**src/rtl/mem_arbiter_if.sv**
```systemverilog
// Bundle of the two requester handshakes and the shared memory port.
// slave: the arbiter's view; master: requesters plus memory.
interface mem_arbiter_if #(
    parameter int unsigned ADDR_W = 13,
    parameter int unsigned DATA_W = 16
);
    logic              r0_req;
    logic              r0_we;
    logic [ADDR_W-1:0] r0_addr;
    logic [DATA_W-1:0] r0_wdata;
    logic              r0_ack;
    logic              r0_err;
    logic [DATA_W-1:0] r0_rdata;

    logic              r1_req;
    logic              r1_we;
    logic [ADDR_W-1:0] r1_addr;
    logic [DATA_W-1:0] r1_wdata;
    logic              r1_ack;
    logic              r1_err;
    logic [DATA_W-1:0] r1_rdata;

    logic [ADDR_W-1:0] mem_addr;
    logic [DATA_W-1:0] mem_wdata;
    logic              mem_read;
    logic              mem_write;
    logic [DATA_W-1:0] mem_rdata;

    modport slave (
        input  r0_req, r0_we, r0_addr, r0_wdata,
        output r0_ack, r0_err, r0_rdata,
        input  r1_req, r1_we, r1_addr, r1_wdata,
        output r1_ack, r1_err, r1_rdata,
        output mem_addr, mem_wdata, mem_read, mem_write,
        input  mem_rdata
    );

    modport master (
        output r0_req, r0_we, r0_addr, r0_wdata,
        input  r0_ack, r0_err, r0_rdata,
        output r1_req, r1_we, r1_addr, r1_wdata,
        input  r1_ack, r1_err, r1_rdata,
        input  mem_addr, mem_wdata, mem_read, mem_write,
        output mem_rdata
    );
endinterface

```
**src/rtl/mem_arbiter.sv**
```systemverilog
// Two-port round-robin arbiter and sequencer for the shared data memory.
// One access per IDLE -> GRANT -> RESP pass; out-of-range requests skip GRANT.
module mem_arbiter #(
    parameter int unsigned ADDR_W    = 13,
    parameter int unsigned DATA_W    = 16,
    parameter int unsigned MEM_DEPTH = 4096
) (
    input logic          clk,
    input logic          rst,
    mem_arbiter_if.slave bus
);
    typedef enum logic [1:0] {StIdle, StGrant, StResp} state_e;

    // One extra bit so a depth of exactly 2**ADDR_W still compares correctly.
    localparam logic [ADDR_W:0] DepthLimit = (ADDR_W + 1)'(MEM_DEPTH);

    state_e            state_q, state_d;
    logic              last_grant_q, last_grant_d;
    logic              port_q, port_d;
    logic              we_q, we_d;
    logic [ADDR_W-1:0] addr_q, addr_d;
    logic [DATA_W-1:0] wdata_q, wdata_d;
    logic              err_q, err_d;
    logic [DATA_W-1:0] r0_rdata_q, r0_rdata_d;
    logic [DATA_W-1:0] r1_rdata_q, r1_rdata_d;

    logic              sel1;
    logic              sel_we;
    logic [ADDR_W-1:0] sel_addr;
    logic [DATA_W-1:0] sel_wdata;
    logic              sel_in_range;

    // Pick the winner and mux its request fields.
    always_comb begin
        // Port 1 wins when alone, or on a tie when port 0 had the last grant.
        sel1         = bus.r1_req & (~bus.r0_req | ~last_grant_q);
        sel_we       = sel1 ? bus.r1_we    : bus.r0_we;
        sel_addr     = sel1 ? bus.r1_addr  : bus.r0_addr;
        sel_wdata    = sel1 ? bus.r1_wdata : bus.r0_wdata;
        sel_in_range = {1'b0, sel_addr} < DepthLimit;
    end

    // State and datapath registers with synchronous reset.
    always_ff @(posedge clk) begin
        if (rst) begin
            state_q      <= StIdle;
            last_grant_q <= 1'b1;
            port_q       <= 1'b0;
            we_q         <= 1'b0;
            addr_q       <= '0;
            wdata_q      <= '0;
            err_q        <= 1'b0;
            r0_rdata_q   <= '0;
            r1_rdata_q   <= '0;
        end else begin
            state_q      <= state_d;
            last_grant_q <= last_grant_d;
            port_q       <= port_d;
            we_q         <= we_d;
            addr_q       <= addr_d;
            wdata_q      <= wdata_d;
            err_q        <= err_d;
            r0_rdata_q   <= r0_rdata_d;
            r1_rdata_q   <= r1_rdata_d;
        end
    end

    // Next state: arbitrate and latch in IDLE, capture read data in GRANT.
    always_comb begin
        state_d      = state_q;
        last_grant_d = last_grant_q;
        port_d       = port_q;
        we_d         = we_q;
        addr_d       = addr_q;
        wdata_d      = wdata_q;
        err_d        = err_q;
        r0_rdata_d   = r0_rdata_q;
        r1_rdata_d   = r1_rdata_q;
        unique case (state_q)
            StIdle: begin
                if (bus.r0_req | bus.r1_req) begin
                    port_d       = sel1;
                    last_grant_d = sel1;
                    we_d         = sel_we;
                    addr_d       = sel_addr;
                    wdata_d      = sel_wdata;
                    err_d        = ~sel_in_range;
                    state_d      = sel_in_range ? StGrant : StResp;
                end
            end
            StGrant: begin
                if (!we_q) begin
                    if (port_q) r1_rdata_d = bus.mem_rdata;
                    else        r0_rdata_d = bus.mem_rdata;
                end
                state_d = StResp;
            end
            StResp:  state_d = StIdle;
            default: state_d = StIdle;
        endcase
    end

    // Outputs: memory strobes in GRANT (gated by rst), ack/err in RESP.
    always_comb begin
        bus.mem_addr  = '0;
        bus.mem_wdata = '0;
        bus.mem_read  = 1'b0;
        bus.mem_write = 1'b0;
        bus.r0_ack    = 1'b0;
        bus.r0_err    = 1'b0;
        bus.r1_ack    = 1'b0;
        bus.r1_err    = 1'b0;
        unique case (state_q)
            StGrant: begin
                bus.mem_addr  = addr_q;
                bus.mem_wdata = wdata_q;
                bus.mem_read  = ~we_q & ~rst;
                bus.mem_write = we_q & ~rst;
            end
            StResp: begin
                bus.r0_ack = ~port_q & ~err_q;
                bus.r0_err = ~port_q & err_q;
                bus.r1_ack = port_q & ~err_q;
                bus.r1_err = port_q & err_q;
            end
            default: ;
        endcase
    end

    assign bus.r0_rdata = r0_rdata_q;
    assign bus.r1_rdata = r1_rdata_q;
endmodule

```
**src/flat_wrapper.sv**
```systemverilog
// flat-port wrapper written by rule: the top's interface ports become plain ports
module mem_arbiter_flat 
#(
    parameter int unsigned ADDR_W    = 13,
    parameter int unsigned DATA_W    = 16,
    parameter int unsigned MEM_DEPTH = 4096
)
  (clk, rst, bus_r0_req, bus_r0_we, bus_r0_addr, bus_r0_wdata, bus_r0_ack, bus_r0_err, bus_r0_rdata, bus_r1_req, bus_r1_we, bus_r1_addr, bus_r1_wdata, bus_r1_ack, bus_r1_err, bus_r1_rdata, bus_mem_addr, bus_mem_wdata, bus_mem_read, bus_mem_write, bus_mem_rdata);
  mem_arbiter_if #(.ADDR_W(ADDR_W), .DATA_W(DATA_W)) bus_i ();
  input logic clk;
  input logic rst;
  input wire logic [$bits(bus_i.r0_req)-1:0] bus_r0_req;
  input wire logic [$bits(bus_i.r0_we)-1:0] bus_r0_we;
  input wire logic [$bits(bus_i.r0_addr)-1:0] bus_r0_addr;
  input wire logic [$bits(bus_i.r0_wdata)-1:0] bus_r0_wdata;
  output wire logic [$bits(bus_i.r0_ack)-1:0] bus_r0_ack;
  output wire logic [$bits(bus_i.r0_err)-1:0] bus_r0_err;
  output wire logic [$bits(bus_i.r0_rdata)-1:0] bus_r0_rdata;
  input wire logic [$bits(bus_i.r1_req)-1:0] bus_r1_req;
  input wire logic [$bits(bus_i.r1_we)-1:0] bus_r1_we;
  input wire logic [$bits(bus_i.r1_addr)-1:0] bus_r1_addr;
  input wire logic [$bits(bus_i.r1_wdata)-1:0] bus_r1_wdata;
  output wire logic [$bits(bus_i.r1_ack)-1:0] bus_r1_ack;
  output wire logic [$bits(bus_i.r1_err)-1:0] bus_r1_err;
  output wire logic [$bits(bus_i.r1_rdata)-1:0] bus_r1_rdata;
  output wire logic [$bits(bus_i.mem_addr)-1:0] bus_mem_addr;
  output wire logic [$bits(bus_i.mem_wdata)-1:0] bus_mem_wdata;
  output wire logic [$bits(bus_i.mem_read)-1:0] bus_mem_read;
  output wire logic [$bits(bus_i.mem_write)-1:0] bus_mem_write;
  input wire logic [$bits(bus_i.mem_rdata)-1:0] bus_mem_rdata;
  assign bus_i.r0_req = bus_r0_req;
  assign bus_i.r0_we = bus_r0_we;
  assign bus_i.r0_addr = bus_r0_addr;
  assign bus_i.r0_wdata = bus_r0_wdata;
  assign bus_r0_ack = bus_i.r0_ack;
  assign bus_r0_err = bus_i.r0_err;
  assign bus_r0_rdata = bus_i.r0_rdata;
  assign bus_i.r1_req = bus_r1_req;
  assign bus_i.r1_we = bus_r1_we;
  assign bus_i.r1_addr = bus_r1_addr;
  assign bus_i.r1_wdata = bus_r1_wdata;
  assign bus_r1_ack = bus_i.r1_ack;
  assign bus_r1_err = bus_i.r1_err;
  assign bus_r1_rdata = bus_i.r1_rdata;
  assign bus_mem_addr = bus_i.mem_addr;
  assign bus_mem_wdata = bus_i.mem_wdata;
  assign bus_mem_read = bus_i.mem_read;
  assign bus_mem_write = bus_i.mem_write;
  assign bus_i.mem_rdata = bus_mem_rdata;
  mem_arbiter #(.ADDR_W(ADDR_W), .DATA_W(DATA_W), .MEM_DEPTH(MEM_DEPTH)) u_core (.clk(clk), .rst(rst), .bus(bus_i));
endmodule
```
**config.mk**
```make
export PLATFORM = ihp-sg13g2
export DESIGN_NAME = mem_arbiter_flat
export DESIGN_NICKNAME = d
export VERILOG_FILES = /design/src/rtl/mem_arbiter_if.sv /design/src/rtl/mem_arbiter.sv /design/src/flat_wrapper.sv
export SDC_FILE = /design/constraint.sdc
export NUM_CORES = 1
export LEC_CHECK = 0
export BUFFER_PORTS_ARGS = -buffer_cell sg13g2_buf_2
export CAP_MARGIN = 0
export CORE_ASPECT_RATIO = 1.1
export CORE_MARGIN = 20
export CORE_UTILIZATION = 35
export CTS_CLUSTER_SIZE = 6
export DETAILED_ROUTE_END_ITERATION = 7
export GPL_TIMING_DRIVEN = 0
export PLACE_DENSITY = 0.68
export SLEW_MARGIN = 20
export SYNTH_ARGS = -nofsm -noshare
export SYNTH_HDL_FRONTEND = slang
export SYNTH_SLANG_ARGS = --single-unit
```
**constraint.sdc**
```tcl
create_clock -name clk -period 1.1 [get_ports clk]
set_input_delay 0.22 -clock clk [delete_from_list [all_inputs] [get_ports clk]]
set_output_delay 0.22 -clock clk [all_outputs]
set_load 0.02 [all_outputs]
```
==> qor.txt, run 1 <==
status = finished with violations
failing checks = max-fanout violations, negative setup slack
post-layout worst setup margin = -178 ps
syn avg cell area = 16.7 µm²
Worst setup SP type = flop
Layout Skew = 1.99 ps
share of the synthesized area in the top cell type = 48.6%
area leader, netlist = dfrbpq_1
total global-route track usage = 8.24%
Worst Tran Pin Value = 223 ps
worst vdd ir = 8610 µV
remaining antenna violation count = 0
worst endpoint required time = 880 ps
H-Tree Depth = 4
synthesized cell area = 6660 µm²
Setup WS pre-CTS = -389 ps
CTS buffer count = 17
TritonCTS Sinks = 66
placed insts = 645
final non-filler cell total = 690
Max Used Layer = Metal4
Core Rows = 37
gpl congestion = 0.565
Period minus WS final = 1280 ps
core area = 18300 µm²
Metal4 Wirelength = 1040 µm
Worst-path clk slew = 30 ps
Leakage = 588 nW
commonest non-fill, non-tap cells in the layout = buf_2, tiehi, dfrbpq_1
hold buffer count at CTS = 0
max-fanout violation count = 1
DRC = 0
Post-Syn Instances = 399
Tapcells = 0
HPWL Detailed = 15600 µm
DRT Metal2 WL = 9540 µm
via count = 3857
Worst Path Class, Setup = reg2out
RSZ-0062 raised after global routing = true
Clock Path Buffers = 2
Final Hold Vio Count = 0
DR pass1 iterations = 4
relative max-transition margin = 91.1%
PD cells = 746 nW/µm²
die width = 172 µm
I/O pins = 147
# port buffers = 144
commonest non-fill, non-tap cell in the layout = buf_2
Crit. End Element = primary output
Syn. warnings = 1
Metal3 wire length = 8930 µm
FF+latch count, synth = 66
Core Util, Final = 56.6%
first-pass GRT wire length = 28500 µm
sequential area share after synthesis = 48.6%
drt wl/cell = 28.3 µm
share of cells above drive strength 1 = 33.8%
fin crit share = 116%
Netlist cell types = 22
initial antenna violation count = 0
worst-skew pair later-pin latency = 290 ps
Starting DRT DRC Count = 247
hold crit path type = in2reg
clock root buffer = buf_8
ANT cells = 0
GR Overflow Total = 0
Max-cap violations = 0
Fin Setup TNS = -4080 ps
area grow syn2layout = 55.9%
nets@finish = 758
Initial Util = 36.3%
Total Die Area = 31700 µm²
final setup vio count = 53
TritonCTS clock tree = built
vias in the first global route = 4015
fmax = 782 MHz
chip height = 185 µm
Final Max Tran Viols = 0
DR vias/cell = 5.59
Area contributors post-synth = dfrbpq_1, a221oi_1, mux2_1
largest net degree at the start of global routing = 17
Routed WL = 19500 µm
Critical Path Fanout Max = 4
Worst EP arrival = 1060 ps
-- cells by family after synthesis --
kind of cell / after synthesis / share of synthesized area [%]
AND/OR/NAND/NOR: 129 / 16.9
AO/OA/AOI/OAI: 94 / 17.8
buffers and inverters: 77 / 7.90
flip-flops: 66 / 48.6
multiplexers: 32 / 8.72
other: 1 / 0.109
-- state kept, by name (all words and copies together), names as in the netlist --
signal               cells
u_core.state_q           2
u_core.bus.r0_rdata     16
u_core.we_q              1
u_core.err_q             1
u_core.port_q            1
u_core.last_grant_q      1
u_core.addr_q           12
u_core.bus.r1_rdata     16
u_core.wdata_q          16
-- synthesized netlist by cell type --
master,n
dfrbpq_1,66
a221oi_1,61
nor2b_1,48
buf_1,38
inv_1,34
and2_1,32
mux2_1,32
o21ai_1,32
nor2_1,31
nor3_1,7
nand2b_1,4
buf_2,3
nand3_1,2
a21oi_1,1
and3_1,1
buf_4,1
buf_8,1
nand2_1,1
nand3b_1,1
nor3_2,1
or2_1,1
tiehi,1
-- through the flow --
stage          area [µm²]  power (mW)  hold WS [ps]
2_1_floorplan        7130        4.06           272
3_3_place_gp         8440        4.35           294
3_5_place_dp         8710        4.43           302
4_1_cts             10000        7.68          96.6
5_1_grt             10400        8.01           101
6_report            10400        7.74           115
-- worst max-delay path: stages, from the launching register on --
cell      delay [ps]
dfrbpq_2         180
nand2b_1         100
buf_8            100
buf_16            70
buf_1             80
buf_8             80
nor2_2            70
buf_8             90
-- final cells by class --
cell class	count	area, µm²
Buffer	40	430
Clock buffer	17	749
Clock inverter	14	76.2
Fill cell	965	7950
Inverter	34	185
Multi-Input combinational cell	255	3020
Sequential cell	66	3240
Tie cell	66	479
Timing Repair Buffer	198	2200
-- power breakdown --
group          total (mW)  internal (mW)  switching (mW)
Combinational        1.09          0.519           0.574
Clock                3.13           2.21           0.915
Sequential           3.52           3.48          0.0412
Total                7.74           6.21            1.53
-- metal layers --
metal   vias up  global-route usage [%]
Metal5        -                       0
Metal4        0                   0.402
Metal3      139                    13.3
Metal2     1754                    20.0
Metal1     1964                       -
-- what timing repair did --
action | in CTS | in global routing
gates resized for setup | 61 | 49
pin swaps | 6 | 15
endpoints found under the setup margin | 72 | 93
setup buffers | 14 | 3
-- final timing paths --
check,start,to,slack [ps],cells past startpoint
worst max register to register,u_core.state_q[1],u_core.bus.r0_rdata[13],-20,8
worst max-delay path,u_core.state_q[1],bus_mem_addr[0],-180,7
worst min-delay path,bus_r0_addr[7],u_core.addr_q[7],110,3
worst min register to register,u_core.addr_q[7],u_core.addr_q[7],310,2
Note: power is estimated with default switching activity, not from simulation.
==> inputs of run 2 (changes only) <==
==> constraint.sdc (replaced) <==
create_clock -name clk -period 1.6 [get_ports clk]
set_input_delay 0.32 -clock clk [delete_from_list [all_inputs] [get_ports clk]]
set_output_delay 0.32 -clock clk [all_outputs]
set_load 0.02 [all_outputs]
==> qor.txt, run 2 (synthesized netlist as in run 1, its figures left out) <==
max-fanout violation count = 1 (unchanged)
hold buffer count at CTS = 0 (unchanged)
Worst Path Class, Setup = reg2out
worst-skew pair later-pin latency = 290 ps (about the same)
share of cells above drive strength 1 = 25.3% (-8.5 points)
vias in the first global route = 3975 (-1.0%)
core area = 18300 µm² (unchanged)
Max-cap violations = 0 (unchanged)
GR Overflow Total = 0 (unchanged)
Switching Fraction = 19.5% (-0.25 points)
Final Max Tran Viols = 0 (unchanged)
Comb power frac = 11.9% (-2.2 points)
Starting DRT DRC Count = 161 (-35%)
via count = 3766 (-2.4%)
crit path to = bus_mem_write
Worst Tran Pin Value = 372 ps (+150 ps)
worst vdd ir = 7640 µV (-11%)
total global-route track usage = 8.12% (-0.13 points)
HPWL Detailed = 15600 µm (unchanged)
remaining antenna violation count = 0 (unchanged)
final non-filler cell total = 677 (-1.9%)
failing checks = max-fanout violations
crit path launch = u_core.state_q[1]
Worst R2R Setup Slack = 130 ps (+150 ps)
Critical Path Fanout Max = 8 (+4)
reg-to-reg critical path endpoint = u_core.bus.r1_rdata[8]
placed insts = 645 (unchanged)
DRT Metal2 WL = 9420 µm (-1.2%)
Period minus WS final = 1500 ps
relative max-transition margin = 85.2% (-6.0 points)
hold crit path type = in2reg
FF-to-FF path depth = 6 (-2)
RR Startpoint = u_core.state_q[1]
Leakage = 614 nW (+4.4%)
Tapcells = 0 (unchanged)
initial antenna violation count = 0 (unchanged)
commonest non-fill, non-tap cell in the layout = buf_2
DR vias/cell = 5.56 (-0.48%)
Crit. End Element = primary output
Layout Skew = 2.24 ps (+0.254 ps)
Critical Path Max Stage Delay = 200 ps (+20 ps)
Final Hold Vio Count = 0 (unchanged)
gpl congestion = 0.565 (unchanged)
Metal3 wire length = 8850 µm (-0.94%)
drt wl/cell = 27.9 µm (-1.4%)
status = finished with violations
Total Die Area = 31700 µm² (unchanged)
# port buffers = 144 (unchanged)
fin crit share = 93.8%
chip height = 185 µm (unchanged)
H-Tree Depth = 4 (unchanged)
largest net degree at the start of global routing = 17 (unchanged)
Core Rows = 37 (unchanged)
Worst-path clk slew = 30 ps (about the same)
crit-path most repeated cell = buf_2
commonest non-fill, non-tap cells in the layout = buf_2, buf_1, dfrbpq_1, tiehi, a221oi_1
Clock power frac = 41.4% (+1.0 points)
Internal Power = 4.17 mW (-33%)
area grow syn2layout = 43.5%
crit path cell chain = nand2b_1, buf_2, buf_1, buf_2, nor3_2, buf_2
CTS buffer count = 17 (unchanged)
Worst EP arrival = 1180 ps (+120 ps)
first-pass GRT wire length = 28100 µm (-1.6%)
DR pass1 iterations = 5 (+1)
PD cells = 542 nW/µm² (-27%)
TritonCTS Sinks = 66 (unchanged)
Routed WL = 18900 µm (-3.3%)
Fin Setup TNS = 0 ps (+4080 ps)
TritonCTS clock tree = built
Initial Util = 36.3% (unchanged)
ANT cells = 0 (unchanged)
slowest CP cell = dfrbpq_1
clock root buffer = buf_8
worst endpoint required time = 1280 ps (+400 ps)
Clock Path Buffers = 2 (unchanged)
sequential power share = 46.8% (+1.3 points)
DRC = 0 (unchanged)
final setup vio count = 0 (-100%)
nets@finish = 745 (-1.7%)
hold wc startpoint = bus_r0_addr[7]
I/O pins = 147 (unchanged)
sw power = 1.01 mW (-34%)
Metal4 Wirelength = 596 µm (-43%)
RSZ-0062 raised after global routing = false
fmax = 666 MHz
die width = 172 µm (unchanged)
post-CTS setup buffer count = 0 (-14)
Worst setup SP type = flop
[run 2: cell count changes in the layout (fill, tap and decap cells not counted), moves of 6 or more]
| cell | before | now |
|---|---|---|
| nor2_1 | 10 | 31 |
| buf_8 | 21 | 2 |
| buf_4 | 12 | 2 |
| buf_1 | 54 | 73 |
| buf_16 | 22 | 16 |
| nor2_2 | 21 | 0 |
[run 2: through the flow]
stage | total power [mW] | hold WS, ps | worst slack (ps) | instance area, µm² | utilization (%)
floorplan | 2.79 | 272 | 436 | 7130 | -
global placement | 2.99 | 294 | 226 | 8440 | 46.0
detailed placement | 3.04 | 302 | 57.0 | 8710 | 47.5
CTS | 5.21 | 197 | 44.4 | 9540 | 52.1
global route | 5.36 | 202 | 9.39 | 9560 | 52.1
finish | 5.18 | 213 | 98.8 | 9560 | 52.1
[run 2: worst min-delay path by stage]
stage / to / cells past startpoint
5_1_grt: u_core.addr_q[0] / 3
6_report: u_core.addr_q[7] / 3
3_3_place_gp: u_core.state_q[1] / 1
2_1_floorplan: u_core.state_q[1] / 1
4_1_cts: u_core.wdata_q[6] / 3
3_5_place_dp: u_core.wdata_q[6] / 2
[run 2: worst max-delay path: cells and delay by family, from the launching register on]
family	cells	cell delay, ps
buf+inv	4	490
flops	1	200
simple gates	2	200
[run 2: final cells by class]
cell class | count | area (µm²)
buffer | 43 | 341
clock buffer | 17 | 749
clock inverter | 14 | 76.2
fill | 1042 | 8770
inverter | 34 | 185
multi-input combinational | 255 | 2900
sequential | 66 | 3230
tie | 66 | 479
timing repair buffer | 182 | 1590
[run 2: per-layer routing]
layer   share of wire (%)  vias up  track usage (%)
Metal5                  0        -                0
Metal4                3.2        0            0.431
Metal3                 47      104             13.3
Metal2                 50     1722             19.5
Metal1                  -     1940                -
[run 2: power by group through the flow]
stage	Combinational, mW	Sequential (mW)	Clock [mW]
floorplan	0.347	2.45	0
global placement	0.550	2.44	0
detailed placement	0.601	2.44	0
CTS	0.606	2.42	2.18
global route	0.675	2.43	2.26
finish	0.614	2.42	2.14
[run 2: timing repair]
item	4_1_cts	5_1_grt
gates resized for setup	2	3
setup endpoints to repair	4	11
endpoints found under the hold margin	0	0
==> inputs of run 3 (changes only) <==
--- a/config.mk
+++ b/config.mk
@@ -7,13 +7,15 @@
 export LEC_CHECK = 0
 export BUFFER_PORTS_ARGS = -buffer_cell sg13g2_buf_2
 export CAP_MARGIN = 0
+export CELL_PAD_IN_SITES_DETAIL_PLACEMENT = 1
+export CELL_PAD_IN_SITES_GLOBAL_PLACEMENT = 2
 export CORE_ASPECT_RATIO = 1.1
-export CORE_MARGIN = 20
+export CORE_MARGIN = 25
 export CORE_UTILIZATION = 35
 export CTS_CLUSTER_SIZE = 6
 export DETAILED_ROUTE_END_ITERATION = 7
 export GPL_TIMING_DRIVEN = 0
-export PLACE_DENSITY = 0.68
+export PLACE_DENSITY = 0.95
 export SLEW_MARGIN = 20
 export SYNTH_ARGS = -nofsm -noshare
 export SYNTH_HDL_FRONTEND = slang
==> qor.txt, run 3 (synthesized netlist as in run 1, its figures left out) <==
first-pass GRT wire length = 31800 µm (+13%)
Comb power frac = 12.0% (about the same)
chip height = 195 µm (+5.4%)
failing checks = max-fanout violations
DR vias/cell = 5.56 (about the same)
fin crit share = 94.4% (+0.58 points)
final setup vio count = 0 (unchanged)
Clock Path Buffers = 2 (unchanged)
PD cells = 543 nW/µm² (+0.18%)
Max-cap violations = 0 (unchanged)
share of cells above drive strength 1 = 25.1% (-0.11 points)
relative max-transition margin = 88.9% (+3.7 points)
DRT Metal2 WL = 11200 µm (+19%)
worst endpoint required time = 1280 ps (about the same)
Tot Pwr = 5.20 mW (+0.46%)
Worst EP arrival = 1190 ps (about the same)
Crit. End Element = primary output
Core Util, Final = 52.3% (+0.15 points)
Top Family by Delay on Critical Path = buffers and inverters
RR Startpoint = u_core.state_q[1]
HPWL Detailed = 17900 µm (+15%)
status = finished with violations
I/O pins = 147 (unchanged)
Leakage = 533 nW (-13%)
Routed WL = 21600 µm (+14%)
Metal4 Wirelength = 449 µm (-25%)
area grow syn2layout = 43.9%
sw power = 1.03 mW (+2.2%)
Worst setup SP type = flop
vias in the first global route = 4197 (+5.6%)
Critical Path Max Stage Delay = 210 ps (about the same)
TritonCTS Sinks = 66 (unchanged)
gpl congestion = 0.577 (+2.1%)
max-fanout violation count = 1 (unchanged)
ANT cells = 0 (unchanged)
Worst-path clk slew = 30 ps (about the same)
initial antenna violation count = 0 (unchanged)
commonest non-fill, non-tap cell in the layout = buf_2
crit-path most repeated cell = buf_2
hold wc startpoint = bus_r0_addr[7]
Clock power frac = 41.3% (about the same)
Internal Power = 4.17 mW (about the same)
Starting DRT DRC Count = 204 (+27%)
GR Overflow Total = 0 (unchanged)
fmax = 662 MHz (-0.62%)
worst vdd ir = 11600 µV (+52%)
via count = 3780 (+0.37%)
final non-filler cell total = 680 (+0.44%)
DR pass1 iterations = 4 (-1)
crit path cell chain = nand2b_1, buf_2, buf_1, buf_4, nor3_2, buf_2
WP buf/inv = 4 (unchanged)
DRC = 0 (unchanged)
Final Max Tran Viols = 0 (unchanged)
total global-route track usage = 8.14% (+0.027 points)
hold crit path type = in2reg
Critical Path Fanout Max = 8 (unchanged)
Metal3 wire length = 9900 µm (+12%)
sequential power share = 46.6% (-0.2 points)
RSZ-0062 raised after global routing = false
Worst Tran Pin Value = 279 ps (-92.6 ps)
nets@finish = 748 (+0.40%)
Total Die Area = 35300 µm² (+12%)
largest net degree at the start of global routing = 17 (unchanged)
Initial Util = 36.3% (unchanged)
Switching Fraction = 19.8% (+0.33 points)
crit path launch = u_core.state_q[1]
Fin Setup TNS = 0 ps (unchanged)
Core Rows = 37 (unchanged)
post-layout worst setup margin = 89.5 ps (-9.30 ps)
drt wl/cell = 31.8 µm (+14%)
placed insts = 646 (+0.16%)
remaining antenna violation count = 0 (unchanged)
H-Tree Depth = 4 (unchanged)
# port buffers = 144 (unchanged)
TritonCTS clock tree = built
clock root buffer = buf_8
Worst Path Class, Setup = reg2out
Period minus WS final = 1510 ps (+9.30 ps)
core area = 18300 µm² (unchanged)
Setup WS pre-CTS = 43.3 ps (-13.7 ps)
worst-skew pair later-pin latency = 300 ps (about the same)
commonest non-fill, non-tap cells in the layout = buf_2, buf_1, dfrbpq_1, tiehi, a221oi_1
die width = 182 µm (+5.8%)
Final Hold Vio Count = 0 (unchanged)
Layout Skew = 8.66 ps (+6.43 ps)
Tapcells = 0 (unchanged)
slowest CP cell = dfrbpq_1
CTS buffer count = 17 (unchanged)
run 3: cell count changes in the layout (fill, tap and decap cells not counted):
| cell | change |
|---|---|
| buf_2 | -1 |
| buf_4 | +1 |
| buf_1 | +3 |
run 3: path summary, 6_finish.rpt:
path	end	slack, ps	depth (start not counted)
worst max-delay path	bus_mem_write	90	6
worst min-delay path	u_core.addr_q[7]	210	3
worst max register to register	u_core.bus.r0_rdata[14]	250	7
worst min register to register	u_core.addr_q[7]	310	2
run 3: routing by layer:
layer,up-vias,GRT usage (%),share of wire [%]
Metal5,-,0.0394,0.14
Metal4,3,0.237,2.1
Metal1,1947,-,-
Metal3,71,13.0,46
Metal2,1759,20.1,52
run 3: timing repair:
item / CTS / global route
hold buffers: 0 / 0
resized for setup: 3 / 3
setup buffers: 0 / 3
hold endpoints to repair: 0 / 0
pin swaps: 0 / 1
endpoints found under the setup margin: 9 / 13
run 3: layout make-up:
class                           count  area [µm²]
Buffer                             43         341
Clock inverter                     14        76.2
Timing Repair Buffer              185        1620
Multi-Input combinational cell    255        2900
Inverter                           34         185
Clock buffer                       17         749
Sequential cell                    66        3230
Tie cell                           66         479
Fill cell                        1309        8740
run 3: power by group through the flow:
stage | Combinational, mW | Clock (mW) | Sequential (mW)
finish | 0.627 | 2.15 | 2.42
floorplan | 0.347 | 0 | 2.45
global route | 0.692 | 2.26 | 2.43
global placement | 0.555 | 0 | 2.44
detailed placement | 0.614 | 0 | 2.44
CTS | 0.620 | 2.20 | 2.43
run 3: worst register-to-register path: cells and delay by family, from the launching register on:
family	cells	stage delay, ps
muxes	1	210
and+or+nand+nor	2	170
DFF	1	220
buffers and inverters	4	630
run 3: stage by stage:
stage	cell area (µm²)	hold WS [ps]
detailed placement	8710	299
CTS	9550	193
floorplan	7130	272
finish	9580	211
global placement	8440	296
global route	9580	188
